## src/rtl/obj_row_walker_if.sv

```systemverilog
// Output beat stream of obj_row_walker toward the object tile-address stage.
// Latency: none (signal bundle only).
// Backpressure: a beat transfers when out_valid and out_ready are both high.
// Signals: out_valid/out_ready handshake; out_x (LANES texel x, lane 0 in the low bits),
//          out_y (texel y), out_col (screen column of lane 0), out_last (final beat of the row).
interface obj_row_walker_if #(
  parameter int COORD_W = 7,
  parameter int LANES   = 2
);
  logic                     out_valid;
  logic                     out_ready;
  logic [LANES*COORD_W-1:0] out_x;
  logic [COORD_W-1:0]       out_y;
  logic [COORD_W-1:0]       out_col;
  logic                     out_last;

  modport master (
    output out_valid, out_x, out_y, out_col, out_last,
    input  out_ready
  );

  modport slave (
    input  out_valid, out_x, out_y, out_col, out_last,
    output out_ready
  );
endinterface

```

## src/rtl/obj_row_walker.sv

```systemverilog
// Walks one sprite row left to right, emitting flipped texel coordinates LANES pixels per beat.
// Latency: start at cycle N gives the first beat at N+1, one beat per cycle, done the cycle after the last handshake.
// Backpressure: a beat is held stable with out_valid high until out_ready; start is ignored while busy.
// Ports: clock, reset (synchronous, active-high); start/row/hsize/vsize/hflip/vflip row request;
//        busy (RUN or DONE), done (one-cycle pulse on finish or rejection); stream = beat output (master).
// Optional build macro OBJ_MOSAIC_EN adds mosaic_en/mosaic_h horizontal mosaic quantisation.
module obj_row_walker #(
  parameter int COORD_W = 7,
  parameter int SIZE_W  = COORD_W + 1,
  parameter int LANES   = 2
) (
  input  logic               clock,
  input  logic               reset,
  input  logic               start,
  input  logic [COORD_W-1:0] row,
  input  logic [SIZE_W-1:0]  hsize,
  input  logic [SIZE_W-1:0]  vsize,
  input  logic               hflip,
  input  logic               vflip,
`ifdef OBJ_MOSAIC_EN
  input  logic               mosaic_en,
  input  logic [3:0]         mosaic_h,
`endif
  output logic               busy,
  output logic               done,
  obj_row_walker_if.master   stream
);

  typedef enum logic [1:0] {IDLE, RUN, DONE} state_t;

  state_t                   state;
  logic [SIZE_W-1:0]        hsize_q;
  logic                     hflip_q;

  logic                     row_ok;
  logic                     handshake;
  logic                     load;
  logic [SIZE_W-1:0]        src_col;
  logic [SIZE_W-1:0]        src_hsize;
  logic                     src_hflip;
  logic [SIZE_W-1:0]        s;
  logic [SIZE_W-1:0]        base;
  logic [LANES*COORD_W-1:0] ld_x;
  logic [COORD_W-1:0]       ld_y;
  logic                     ld_last;

`ifdef OBJ_MOSAIC_EN
  // Mosaic hold state for the column after the current beat: the quantised
  // base in force and how far into the current mosaic block that column is.
  logic                     men_q;
  logic [3:0]               mh_q;
  logic [SIZE_W-1:0]        mbase_q;
  logic [3:0]               mcnt_q;
  logic                     src_men;
  logic [3:0]               src_mh;
  logic [SIZE_W-1:0]        chain_base;
  logic [3:0]               chain_cnt;
`endif

  assign handshake = stream.out_valid && stream.out_ready;

  // Request validity: non-empty sprite, row inside it, width a whole number
  // of beats and no wider than the coordinate range.
  assign row_ok = (hsize != '0) && (vsize != '0)
               && (SIZE_W'(row) < vsize)
               && ((hsize & SIZE_W'(LANES - 1)) == '0)
               && (hsize <= (SIZE_W'(1) << COORD_W));

  assign load = ((state == IDLE) && start && row_ok)
             || ((state == RUN) && handshake && !stream.out_last);

  // Next beat: in IDLE it is the first beat of the requested row built from
  // the live inputs; in RUN it is the beat after the current one, built from
  // the values captured at start.
  always_comb begin
    if (state == IDLE) begin
      src_col   = '0;
      src_hsize = hsize;
      src_hflip = hflip;
    end else begin
      src_col   = SIZE_W'(stream.out_col) + SIZE_W'(LANES);
      src_hsize = hsize_q;
      src_hflip = hflip_q;
    end
`ifdef OBJ_MOSAIC_EN
    if (state == IDLE) begin
      src_men    = mosaic_en;
      src_mh     = mosaic_h;
      chain_base = '0;
      chain_cnt  = '0;
    end else begin
      src_men    = men_q;
      src_mh     = mh_q;
      chain_base = mbase_q;
      chain_cnt  = mcnt_q;
    end
`endif
    s    = '0;
    base = '0;
    ld_x = '0;
    for (int i = 0; i < LANES; i++) begin
      s = src_col + SIZE_W'(i);
`ifdef OBJ_MOSAIC_EN
      base = src_men ? chain_base : s;
      // Step the hold counter to column s+1: a new block starts once the
      // current one has covered mosaic_h+1 columns.
      if (chain_cnt == src_mh) begin
        chain_base = s + SIZE_W'(1);
        chain_cnt  = '0;
      end else begin
        chain_cnt  = chain_cnt + 4'd1;
      end
`else
      base = s;
`endif
      ld_x[i*COORD_W +: COORD_W] = COORD_W'(src_hflip ? (src_hsize - SIZE_W'(1) - base) : base);
    end
    ld_last = ((src_col + SIZE_W'(LANES)) == src_hsize);
    ld_y    = COORD_W'(vflip ? (vsize - SIZE_W'(1) - SIZE_W'(row)) : SIZE_W'(row));
  end

  // Control FSM: state plus the registered busy/done/out_valid flags.
  always_ff @(posedge clock) begin
    if (reset) begin
      state            <= IDLE;
      busy             <= 1'b0;
      done             <= 1'b0;
      stream.out_valid <= 1'b0;
    end else begin
      done <= 1'b0;
      case (state)
        IDLE: begin
          if (start) begin
            busy <= 1'b1;
            if (row_ok) begin
              state            <= RUN;
              stream.out_valid <= 1'b1;
            end else begin
              state <= DONE;
              done  <= 1'b1;
            end
          end
        end
        RUN: begin
          if (handshake && stream.out_last) begin
            state            <= DONE;
            stream.out_valid <= 1'b0;
            done             <= 1'b1;
          end
        end
        DONE: begin
          state <= IDLE;
          busy  <= 1'b0;
        end
        default: begin
          state <= IDLE;
          busy  <= 1'b0;
        end
      endcase
    end
  end

  // Beat registers: only change on a load, so a stalled beat holds steady.
  always_ff @(posedge clock) begin
    if (reset) begin
      stream.out_x    <= '0;
      stream.out_y    <= '0;
      stream.out_col  <= '0;
      stream.out_last <= 1'b0;
      hsize_q         <= '0;
      hflip_q         <= 1'b0;
`ifdef OBJ_MOSAIC_EN
      men_q           <= 1'b0;
      mh_q            <= '0;
      mbase_q         <= '0;
      mcnt_q          <= '0;
`endif
    end else if (load) begin
      stream.out_x    <= ld_x;
      stream.out_col  <= src_col[COORD_W-1:0];
      stream.out_last <= ld_last;
`ifdef OBJ_MOSAIC_EN
      mbase_q         <= chain_base;
      mcnt_q          <= chain_cnt;
`endif
      if (state == IDLE) begin
        stream.out_y <= ld_y;
        hsize_q      <= hsize;
        hflip_q      <= hflip;
`ifdef OBJ_MOSAIC_EN
        men_q        <= mosaic_en;
        mh_q         <= mosaic_h;
`endif
      end
    end
  end

endmodule

```

## src/flat_wrapper.sv

```systemverilog
// flat-port wrapper written by rule: the top's interface ports become plain ports
module obj_row_walker_flat 
#(
  parameter int COORD_W = 7,
  parameter int SIZE_W  = COORD_W + 1,
  parameter int LANES   = 2
)
  (clock, reset, start, row, hsize, vsize, hflip, vflip, busy, done, stream_out_valid, stream_out_x, stream_out_y, stream_out_col, stream_out_last, stream_out_ready);
  obj_row_walker_if #(.COORD_W(COORD_W), .LANES(LANES)) stream_i ();
  input  logic clock;
  input  logic reset;
  input  logic start;
  input  logic [COORD_W-1:0] row;
  input  logic [SIZE_W-1:0] hsize;
  input  logic [SIZE_W-1:0] vsize;
  input  logic hflip;
  input  logic vflip;
  output logic busy;
  output logic done;
  output wire logic [$bits(stream_i.out_valid)-1:0] stream_out_valid;
  output wire logic [$bits(stream_i.out_x)-1:0] stream_out_x;
  output wire logic [$bits(stream_i.out_y)-1:0] stream_out_y;
  output wire logic [$bits(stream_i.out_col)-1:0] stream_out_col;
  output wire logic [$bits(stream_i.out_last)-1:0] stream_out_last;
  input wire logic [$bits(stream_i.out_ready)-1:0] stream_out_ready;
  assign stream_out_valid = stream_i.out_valid;
  assign stream_out_x = stream_i.out_x;
  assign stream_out_y = stream_i.out_y;
  assign stream_out_col = stream_i.out_col;
  assign stream_out_last = stream_i.out_last;
  assign stream_i.out_ready = stream_out_ready;
  obj_row_walker #(.COORD_W(COORD_W), .SIZE_W(SIZE_W), .LANES(LANES)) u_core (.clock(clock), .reset(reset), .start(start), .row(row), .hsize(hsize), .vsize(vsize), .hflip(hflip), .vflip(vflip), .busy(busy), .done(done), .stream(stream_i));
endmodule
```

## config.mk

```make
export PLATFORM = ihp-sg13g2
export DESIGN_NAME = obj_row_walker_flat
export DESIGN_NICKNAME = d
export VERILOG_FILES = /design/src/rtl/obj_row_walker_if.sv /design/src/rtl/obj_row_walker.sv /design/src/flat_wrapper.sv
export SDC_FILE = /design/constraint.sdc
export NUM_CORES = 1
export LEC_CHECK = 0
export ABC_AREA = 1
export BUFFER_PORTS_ARGS = -buffer_cell sg13g2_buf_2
export CELL_PAD_IN_SITES_DETAIL_PLACEMENT = 1
export CELL_PAD_IN_SITES_GLOBAL_PLACEMENT = 2
export CORE_ASPECT_RATIO = 1.25
export CORE_MARGIN = 22
export CORE_UTILIZATION = 35
export CTS_BUF_LIST = sg13g2_buf_8
export CTS_CLUSTER_DIAMETER = 120
export CTS_CLUSTER_SIZE = 6
export DETAILED_ROUTE_END_ITERATION = 6
export PLACE_DENSITY_LB_ADDON = 0.1
export SETUP_SLACK_MARGIN = 0.3
export SYNTH_ARGS = -nofsm -noshare
export SYNTH_HDL_FRONTEND = slang
export SYNTH_SLANG_ARGS = --single-unit
```

## constraint.sdc

```tcl
create_clock -name clock -period 2.3 [get_ports clock]
set_clock_uncertainty 0.1 [all_clocks]
set_input_delay 0.575 -clock clock [delete_from_list [all_inputs] [get_ports clock]]
set_output_delay 0.575 -clock clock [all_outputs]
set_load 0.01 [all_outputs]
```

==> results of run 1 <==
sequential cells by signal, indices dropped and copies added (netlist names):
name	flops
u_core.state	2
u_core.hflip_q	1
u_core.hsize_q	8
u_core.stream.out_y	7
u_core.stream.out_valid	1
u_core.stream.out_x	14
u_core.stream.out_col	7
u_core.done	1
u_core.busy	1
u_core.stream.out_last	1
layout by cell type (no fill, tap or decap):
cell type / instances
buf_1: 88
buf_2: 72
nand2_1: 58
o21ai_1: 47
a21oi_1: 47
tiehi: 43
inv_1: 41
dfrbpq_1: 40
nand2_2: 28
xnor2_1: 24
nand3_1: 19
nor2_1: 19
buf_8: 18
a21oi_2: 16
nor2b_1: 13
xor2_1: 12
nand2b_1: 10
buf_16: 10
nor2_2: 9
nor3_1: 5
nor2b_2: 4
nor4_1: 4
nor3_2: 3
nand4_1: 3
and2_1: 3
dfrbpq_2: 3
nand3b_1: 2
inv_8: 2
a22oi_1: 2
inv_2: 2
and3_1: 2
buf_4: 2
or4_1: 1
inv_4: 1
nand2b_2: 1
a21o_1: 1
final timing paths:
kind / cells after the start / endpoint / start
hold reg to reg: 2 / u_core.stream.out_x[11] / u_core.stream.out_x[11]
hold / removal: 2 / u_core.stream.out_x[11] / u_core.stream.out_x[11]
setup reg to reg: 21 / u_core.stream.out_x[2] / u_core.state[1]
setup / recovery: 21 / u_core.stream.out_y[1] / vsize[1]
worst max-delay path, cell delays in order:
cell	delay (ps)
buf_16	60
xnor2_1	120
buf_1	110
buf_2	80
buf_1	70
buf_1	70
buf_1	60
buf_1	60
buf_2	70
buf_1	70
buf_2	70
buf_1	60
buf_2	70
buf_1	60
buf_1	70
buf_2	70
buf_1	70
buf_1	70
xor2_1	130
a21oi_2	80
a21oi_2	60
power groups by stage:
stage	clock (mW)	combinational, mW	sequential, mW
after floorplan	0	0.276	1.08
after global placement	0	0.402	1.08
after detailed placement	0	0.410	1.08
after CTS	0.518	0.483	1.07
after global routing	0.543	0.597	1.07
final	0.503	0.540	1.07
routing by layer:
metal   up-vias  GRT usage [%]
Metal4        0          0.427
Metal3       59           10.1
Metal1     1857              -
Metal2     1584           20.2
Metal5        -              0
final cells by class:
type | instances | area [µm²]
Clock buffer | 9 | 212
Sequential cell | 43 | 2110
Clock inverter | 5 | 27.2
Inverter | 41 | 258
Fill cell | 1186 | 7620
Tie cell | 43 | 312
Multi-Input combinational cell | 333 | 3310
Timing Repair Buffer | 181 | 1990
what timing repair did:
item | 4_1_cts | 5_1_grt
pin swaps | 23 | 24
gates resized for setup | 31 | 65
setup buffers | 51 | 21
setup endpoints to repair | 30 | 38
cells by family after synthesis:
family	after synthesis	synth area share, %
buffers and inverters	58	7.85
AOI/OAI and AO/OA	113	18.4
and+or+nand+nor	184	27.2
xor gates and xnor gates	36	9.22
DFF	43	37.2
other	1	0.128
==> results.toml, run 1 <==
[yosys]
yosysMostFrequentCell = "nand2_1"
synth_cell_type_count = 31
syn-cell-area_mm2 = 0.00566
synth-main-ff-cell = "dfrbpq_1"
post-synth-top-area-cell = "dfrbpq_1"
synthTopCellsByArea = "dfrbpq_1 37%, nand2_1 10%, a21oi_1 9.8%"
syn_avg_cell_area_um2 = 13.0
yosysWarnings = 1
synth_top_area_share_pct = 37.2
synth_common_cells = "80 x nand2_1, 61 x a21oi_1, 47 x o21ai_1, 43 x dfrbpq_1, 39 x inv_1"
ys_ff_latch = 43
netlist_instances = 435
synth-seq-area-share_pct = 37.2

[pwr]
p_leak_nw = 459
powerDensity_mw_per_mm2 = 257
switching_share_pct = 24.3
pwr-share-seq_pct = 50.7
combPwrFrac_pct = 25.5
power.internal_mw = 1.60
p_switching_mw = 0.515
vdd_drop_max_mv = 7.77
power_mw = 2.12
clockPowerShare_pct = 23.8

[setup_path]
critPathArrivalTime_ps = 2160
worstPathMaxFanout = 2
start_kind = "input port"
required_ps = 2250
crit_type = "input port to register"
critPathCaptureType = "register"
r2r_setup_slack_ps = 280

[floorplanning]
ioPinCount = 61
tap-cell-count = 0
initial_utilization_pct = 35.8
dieArea_mm2 = 0.0294
rows = 37
fp.coreArea_mm2 = 0.0158
die_y_um = 186
die_w_um = 158

[grt]
grt_pass1_vias = 3614
grt_max_degree = 9
grt-ovfl-total = 0
globalRouteTotalUtil_pct = 7.36
antenna_found_initial = 0
grt_pass1_wl_um = 23800

[detailed_routing]
drtPass1Iterations = 4
drc_errors = 0
wl_metal4_um = 388
ant_nets = 0
routedWlPerCell_um = 24.3
metal2_length_um = 9610
vias_per_cell = 5.34
drtIter0Drc = 117
wl_um = 15900
vias = 3500
route.metal3.wl_um = 5950
highest_layer = "Metal4"

[place]
place_area_mm2 = 0.00675
io_buffers = 60
gp_congestion = 0.508
hpwl_um = 11700
dp_cells = 569
place_ws_ps = -53.4

[timing]
slew_headroom_pct = 89.0
fin_setup_tns_ps = 0
drv_fanout = 0
whs_ps = 185
slew_viol_final = 0
rsz0062_at_grt = "true"
period_minus_slack_ps = 2200
finalSetupViolations = 0
worst_pin_slew_ps = 276
fin_crit_sh_pct = 95.7
setup_slack_ps = 98.0
finalHoldViolations = 0
clock.fmax_ghz = 0.454

[clock_network]
cts.reportedPaths.clkPinSlew_ps = 30
cts.sink_count = 43
h-tree-depth = 3
cts_tree = "built"
cts_max_path_buffers = 2
postCtsHoldBufs = 0
numCtsBuffers = 9
root_buffer = "buf_8"
insertion_delay_ps = 180

[cells_and_area]
utilization_pct = 51.9
syn_to_final_growth_pct = 45.1
drive_above_1_share_pct = 26.1
fin_cells = 655
n_antenna_cell = 0
design_area_mm2 = 0.00822
layout.nets = 681

[outcome]
status = "complete, no violations"

[run]
maxCapViolations = 0

[hold_path]
hp-class = "register to register"
(Power assumes the default switching activity.)
==> run 2: changes to the inputs <==
RECOVER_POWER = 100   (was default)
==> run 2 against run 1 <==
  * Sequential power about the same
  * Non-clock buffer count unchanged
  * Combinational power down 3%
  * Flip-flop and latch count unchanged
  * Register-to-register slack worse by 20 ps
  * Power down 0.70%
  * Routed wire length down 0.43%
  * Critical endpoint unchanged
==> results.toml, run 2 (synthesis results as in run 1) <==
[detailed_routing]
drc_errors = 0
drtIter0Drc = 112
routedWlPerCell_um = 24.2
vias = 3517
wl_um = 15900
ant_nets = 0
vias_per_cell = 5.37
drtPass1Iterations = 4

[place]
dp_cells = 569
gp_congestion = 0.508
hpwl_um = 11700
place_area_mm2 = 0.00675
io_buffers = 60

[floorplanning]
tap-cell-count = 0
fp.coreArea_mm2 = 0.0158
initial_utilization_pct = 35.8
die_y_um = 186
ioPinCount = 61
dieArea_mm2 = 0.0294
die_w_um = 158
rows = 37

[clock_network]
numCtsBuffers = 9
cts.reportedPaths.clkPinSlew_ps = 30
h-tree-depth = 3
root_buffer = "buf_8"
insertion_delay_ps = 180
cts_max_path_buffers = 2
cts.sink_count = 43
cts_tree = "built"

[timing]
period_minus_slack_ps = 2160
rsz0062_at_grt = "true"
slew_viol_final = 0
slew_headroom_pct = 89.0
finalSetupViolations = 0
fin_crit_sh_pct = 93.8
drv_fanout = 0
finalHoldViolations = 0
worst_pin_slew_ps = 277
clock.fmax_ghz = 0.464

[cells_and_area]
fillers = 1219
design_area_mm2 = 0.00804
utilization_pct = 50.7
layout.nets = 681
syn_to_final_growth_pct = 41.9
layout_commonest_cell = "buf_1"
fin_cells = 655
n_antenna_cell = 0
reg_top3 = "u_core.stream.out_x (14), u_core.hsize_q (8)"
drive_above_1_share_pct = 19.8
largest_reg_flops = 14
regMostFlops = "u_core.stream.out_x"
layout_common_cells = "124 x buf_1, 60 x nand2_1, 49 x a21oi_1"

[grt]
use_metal4_pct = 0.427
top_usage_layer = "Metal2"
grt_max_degree = 9
grt_pass1_wl_um = 23800
antenna_found_initial = 0
globalRouteTotalUtil_pct = 7.36
grt_pass1_vias = 3614
gr-usage-metal3_pct = 10.1
use_metal2_pct = 20.2
grt-ovfl-total = 0

[setup_path]
crit_type = "input port to register"
start_kind = "input port"
critPathArrivalTime_ps = 2110
critPathCaptureType = "register"
required_ps = 2250
worstPathMaxFanout = 2

[pwr]
p_leak_nw = 461
powerDensity_mw_per_mm2 = 261
power_mw = 2.10
vdd_drop_max_mv = 8.92

[hold_path]
hp-class = "register to register"

[outcome]
status = "complete, no violations"

[run]
maxCapViolations = 0
==> run 2: cell types whose count changed in the layout (fill, tap and decap cells not counted), moves of 2 or more <==
cell / previous run / this run
buf_2: 72 / 39
a21oi_2: 16 / 14
buf_16: 10 / 8
nand2_2: 28 / 26
a21oi_1: 47 / 49
buf_8: 18 / 16
buf_1: 88 / 124
nand2_1: 58 / 60
==> run 2: path summary, 6_finish.rpt <==
check | from | to | slack (ps) | cells after the start
setup / recovery | vsize[1] | u_core.stream.out_y[1] | 140 | 21
hold / removal | u_core.stream.out_x[11] | u_core.stream.out_x[11] | 180 | 2
setup reg to reg | u_core.state[1] | u_core.stream.out_x[6] | 260 | 19
hold reg to reg | u_core.stream.out_x[11] | u_core.stream.out_x[11] | 180 | 2
==> run 2: final cells by class <==
class,instances,area (µm²),area share [%]
sequential,43,2110,26.2
tie,43,312,3.88
timing repair buffer,181,1830,22.7
clock buffer,9,212,2.64
clock inverter,5,27.2,0.339
multi-input combinational,333,3290,41.0
inverter,41,258,3.20
==> run 2: timing repair <==
item	4_1_cts	5_1_grt
hold endpoints to repair	0	0
setup endpoints to repair	30	38
pin swaps	23	24
resized for setup	31	65
hold buffers	0	0
setup buffers	51	21
==> run 2: metal layers <==
layer / vias to the layer above / routed length, µm / share of wire, %
Metal5: - / 1 / 0.0063
Metal4: 2 / 420 / 2.6
Metal3: 58 / 5940 / 37
Metal2: 1600 / 9510 / 60
Metal1: 1857 / - / -
==> run 2: worst max-delay path: stages <==
cell and delay (ps):
buf_16 60, xnor2_1 100, buf_1 90, buf_2 70
buf_1 70, buf_1 70, buf_1 60, buf_1 60
buf_2 70, buf_1 70, buf_2 70, buf_1 60
buf_2 80, buf_1 60, buf_1 60, buf_2 70
buf_1 70, buf_1 70, xor2_1 130, a21oi_2 80
a21oi_2 60
==> run 2: metrics by stage <==
stage	setup TNS, ps	setup slack [ps]	hold slack (ps)
floorplan	0	301	184
global placement	-12.5	-12.5	179
detailed placement	-182	-53.4	181
CTS	0	292	191
global route	0	2.81	207
finish	0	144	183
==> run 2: power breakdown <==
| group | switching, mW | internal, mW |
|---|---|---|
| sequential | 0.0155 | 1.06 |
| clock | 0.209 | 0.294 |
| combinational | 0.287 | 0.238 |
| total | 0.512 | 1.59 |
==> run 3: changes to the inputs <==
CORE_ASPECT_RATIO = default   (was 1.25)
SLEW_MARGIN = 5   (was default)
==> run 3 against run 2 <==
  * The flow now finishes with violations (setup timing)
  * Register-to-register slack worse by 30 ps
  * Sequential power hardly changed
  * Core utilization is 2.0 points higher
  * Die area is 0.23% lower
  * Setup slack worse by 150 ps
  * Final cell count is 2.4% higher
  * Count of clock-buffer cells in the layout stayed put
  * Critical path depth stayed put
  * Sequential share of layout area is 0.94 points lower
  * Critical path type unchanged
  * Largest power group unchanged
==> results.toml, run 3 (synthesis results as in run 1) <==
[outcome]
status = "complete, but fails checks"
violations = "setup timing"

[pwr]
p_leak_nw = 444
clockPowerShare_pct = 24.0
combPwrFrac_pct = 26.0
powerDensity_mw_per_mm2 = 257
p_switching_mw = 0.528
vdd_drop_max_mv = 6.90
power.internal_mw = 1.61
pwr-share-seq_pct = 50.0
switching_share_pct = 24.6

[setup_path]
critPathArrivalTime_ps = 2260
start_kind = "input port"
crit_type = "input port to register"
required_ps = 2250
worstPathMaxFanout = 3
critPathCaptureType = "register"

[place]
io_buffers = 60
hpwl_um = 11300
place_area_mm2 = 0.00669
gp_congestion = 0.517

[cells_and_area]
syn_to_final_growth_pct = 47.1
fillers = 1196
regArea_mm2 = 0.00211
reg_top3 = "u_core.stream.out_x (14), u_core.hsize_q (8)"
drive_above_1_share_pct = 23.2
regMostFlops = "u_core.stream.out_x"
multi_input_area_mm2 = 0.00332
layout_common_cells = "119 x buf_1, 54 x nand2_1, 54 x buf_2"
largest_reg_flops = 14
n_antenna_cell = 0
layout_commonest_cell = "buf_1"
design_area_mm2 = 0.00833
layout.nets = 697

[timing]
slew_viol_final = 0
rsz0062_at_grt = "true"
slew_headroom_pct = 88.6
finalSetupViolations = 1
drv_fanout = 0
period_minus_slack_ps = 2300
fin_setup_tns_ps = -1.53
finalHoldViolations = 0
clock.fmax_ghz = 0.434
setup_slack_ps = -1.53
worst_pin_slew_ps = 287
fin_crit_sh_pct = 100

[detailed_routing]
ant_nets = 0
drtIter0Drc = 143
routedWlPerCell_um = 24.0
drc_errors = 0
wl_um = 16100
vias = 3463
drtPass1Iterations = 4
vias_per_cell = 5.16

[grt]
grt_pass1_vias = 3611
antenna_found_initial = 0
grt_max_degree = 9
grt_pass1_wl_um = 24000
grt-ovfl-total = 0
globalRouteTotalUtil_pct = 7.38

[clock_network]
cts_tree = "built"
postCtsHoldBufs = 0
cts.reportedPaths.clkPinSlew_ps = 30
insertion_delay_ps = 180
h-tree-depth = 3
root_buffer = "buf_8"
numCtsBuffers = 9
cts_max_path_buffers = 2
cts.sink_count = 43

[run]
maxCapViolations = 0

[floorplanning]
die_w_um = 171
rows = 33
fp.coreArea_mm2 = 0.0158
tap-cell-count = 0
initial_utilization_pct = 35.8
ioPinCount = 61
die_y_um = 171
dieArea_mm2 = 0.0293

[hold_path]
hp-class = "register to register"
-- run 3: changes by cell type in the layout (fill, tap and decap cells not counted), sizes merged --
cell	delta
buf	+16
-- run 3: path summary, 6_finish.rpt --
path                           startpoint                      end  slack, ps  depth (start not counted)
setup reg to reg          u_core.state[0]   u_core.stream.out_x[2]        230                         20
hold / removal    u_core.stream.out_x[11]  u_core.stream.out_x[11]        190                          2
hold reg to reg   u_core.stream.out_x[11]  u_core.stream.out_x[11]        190                          2
setup / recovery                 vsize[1]   u_core.stream.out_y[3]         -2                         21
-- run 3: layer usage --
metal / wire, µm / track usage, % / vias to the layer above
Metal1: - / - / 1899
Metal3: 6410 / 10.9 / 36
Metal5: 0 / 0 / -
Metal2: 9380 / 19.7 / 1528
Metal4: 309 / 0 / 0
-- run 3: worst max-delay path: stages --
cell     delay [ps]
buf_16           60
xnor2_1         110
nand2_1          70
o21ai_1          70
nand2_1         110
o21ai_1         100
buf_2           120
buf_2            80
buf_2            80
buf_1            70
buf_1            70
buf_2            80
buf_2            70
buf_2            70
buf_2            60
buf_2            60
buf_2            60
buf_1            70
xor2_1          110
a21oi_1          80
a21oi_1          80
-- run 3: timing repair --
item,4_1_cts,5_1_grt
setup buffers,81,17
endpoints found under the setup margin,35,39
pin swaps,23,19
resized for setup,28,88
-- run 3: power by group through the flow --
stage	Combinational (mW)	Clock, mW	Sequential (mW)
6_report	0.557	0.513	1.07
5_1_grt	0.617	0.556	1.07
4_1_cts	0.494	0.530	1.07
3_5_place_dp	0.403	0	1.08
3_3_place_gp	0.396	0	1.08
2_1_floorplan	0.276	0	1.08
-- run 3: stage by stage --
step / util (%) / std cells / total power, mW / setup WS, ps / hold WS (ps)
6_report: 52.7 / 671 / 2.14 / -1.53 / 186
5_1_grt: 52.7 / 671 / 2.25 / -88.2 / 211
4_1_cts: 48.9 / 654 / 2.10 / 298 / 193
3_5_place_dp: 42.3 / 559 / 1.48 / -51.0 / 179
3_3_place_gp: 42.3 / 559 / 1.48 / 26.3 / 178
2_1_floorplan: - / 477 / 1.36 / 301 / 184
-- run 3: area by class of cell --
cell class	count	share of cell area [%]
Multi-Input combinational cell	333	39.8
Clock buffer	9	2.55
Tie cell	43	3.75
Clock inverter	5	0.327
Inverter	41	2.98
Timing Repair Buffer	197	25.3
Sequential cell	43	25.3
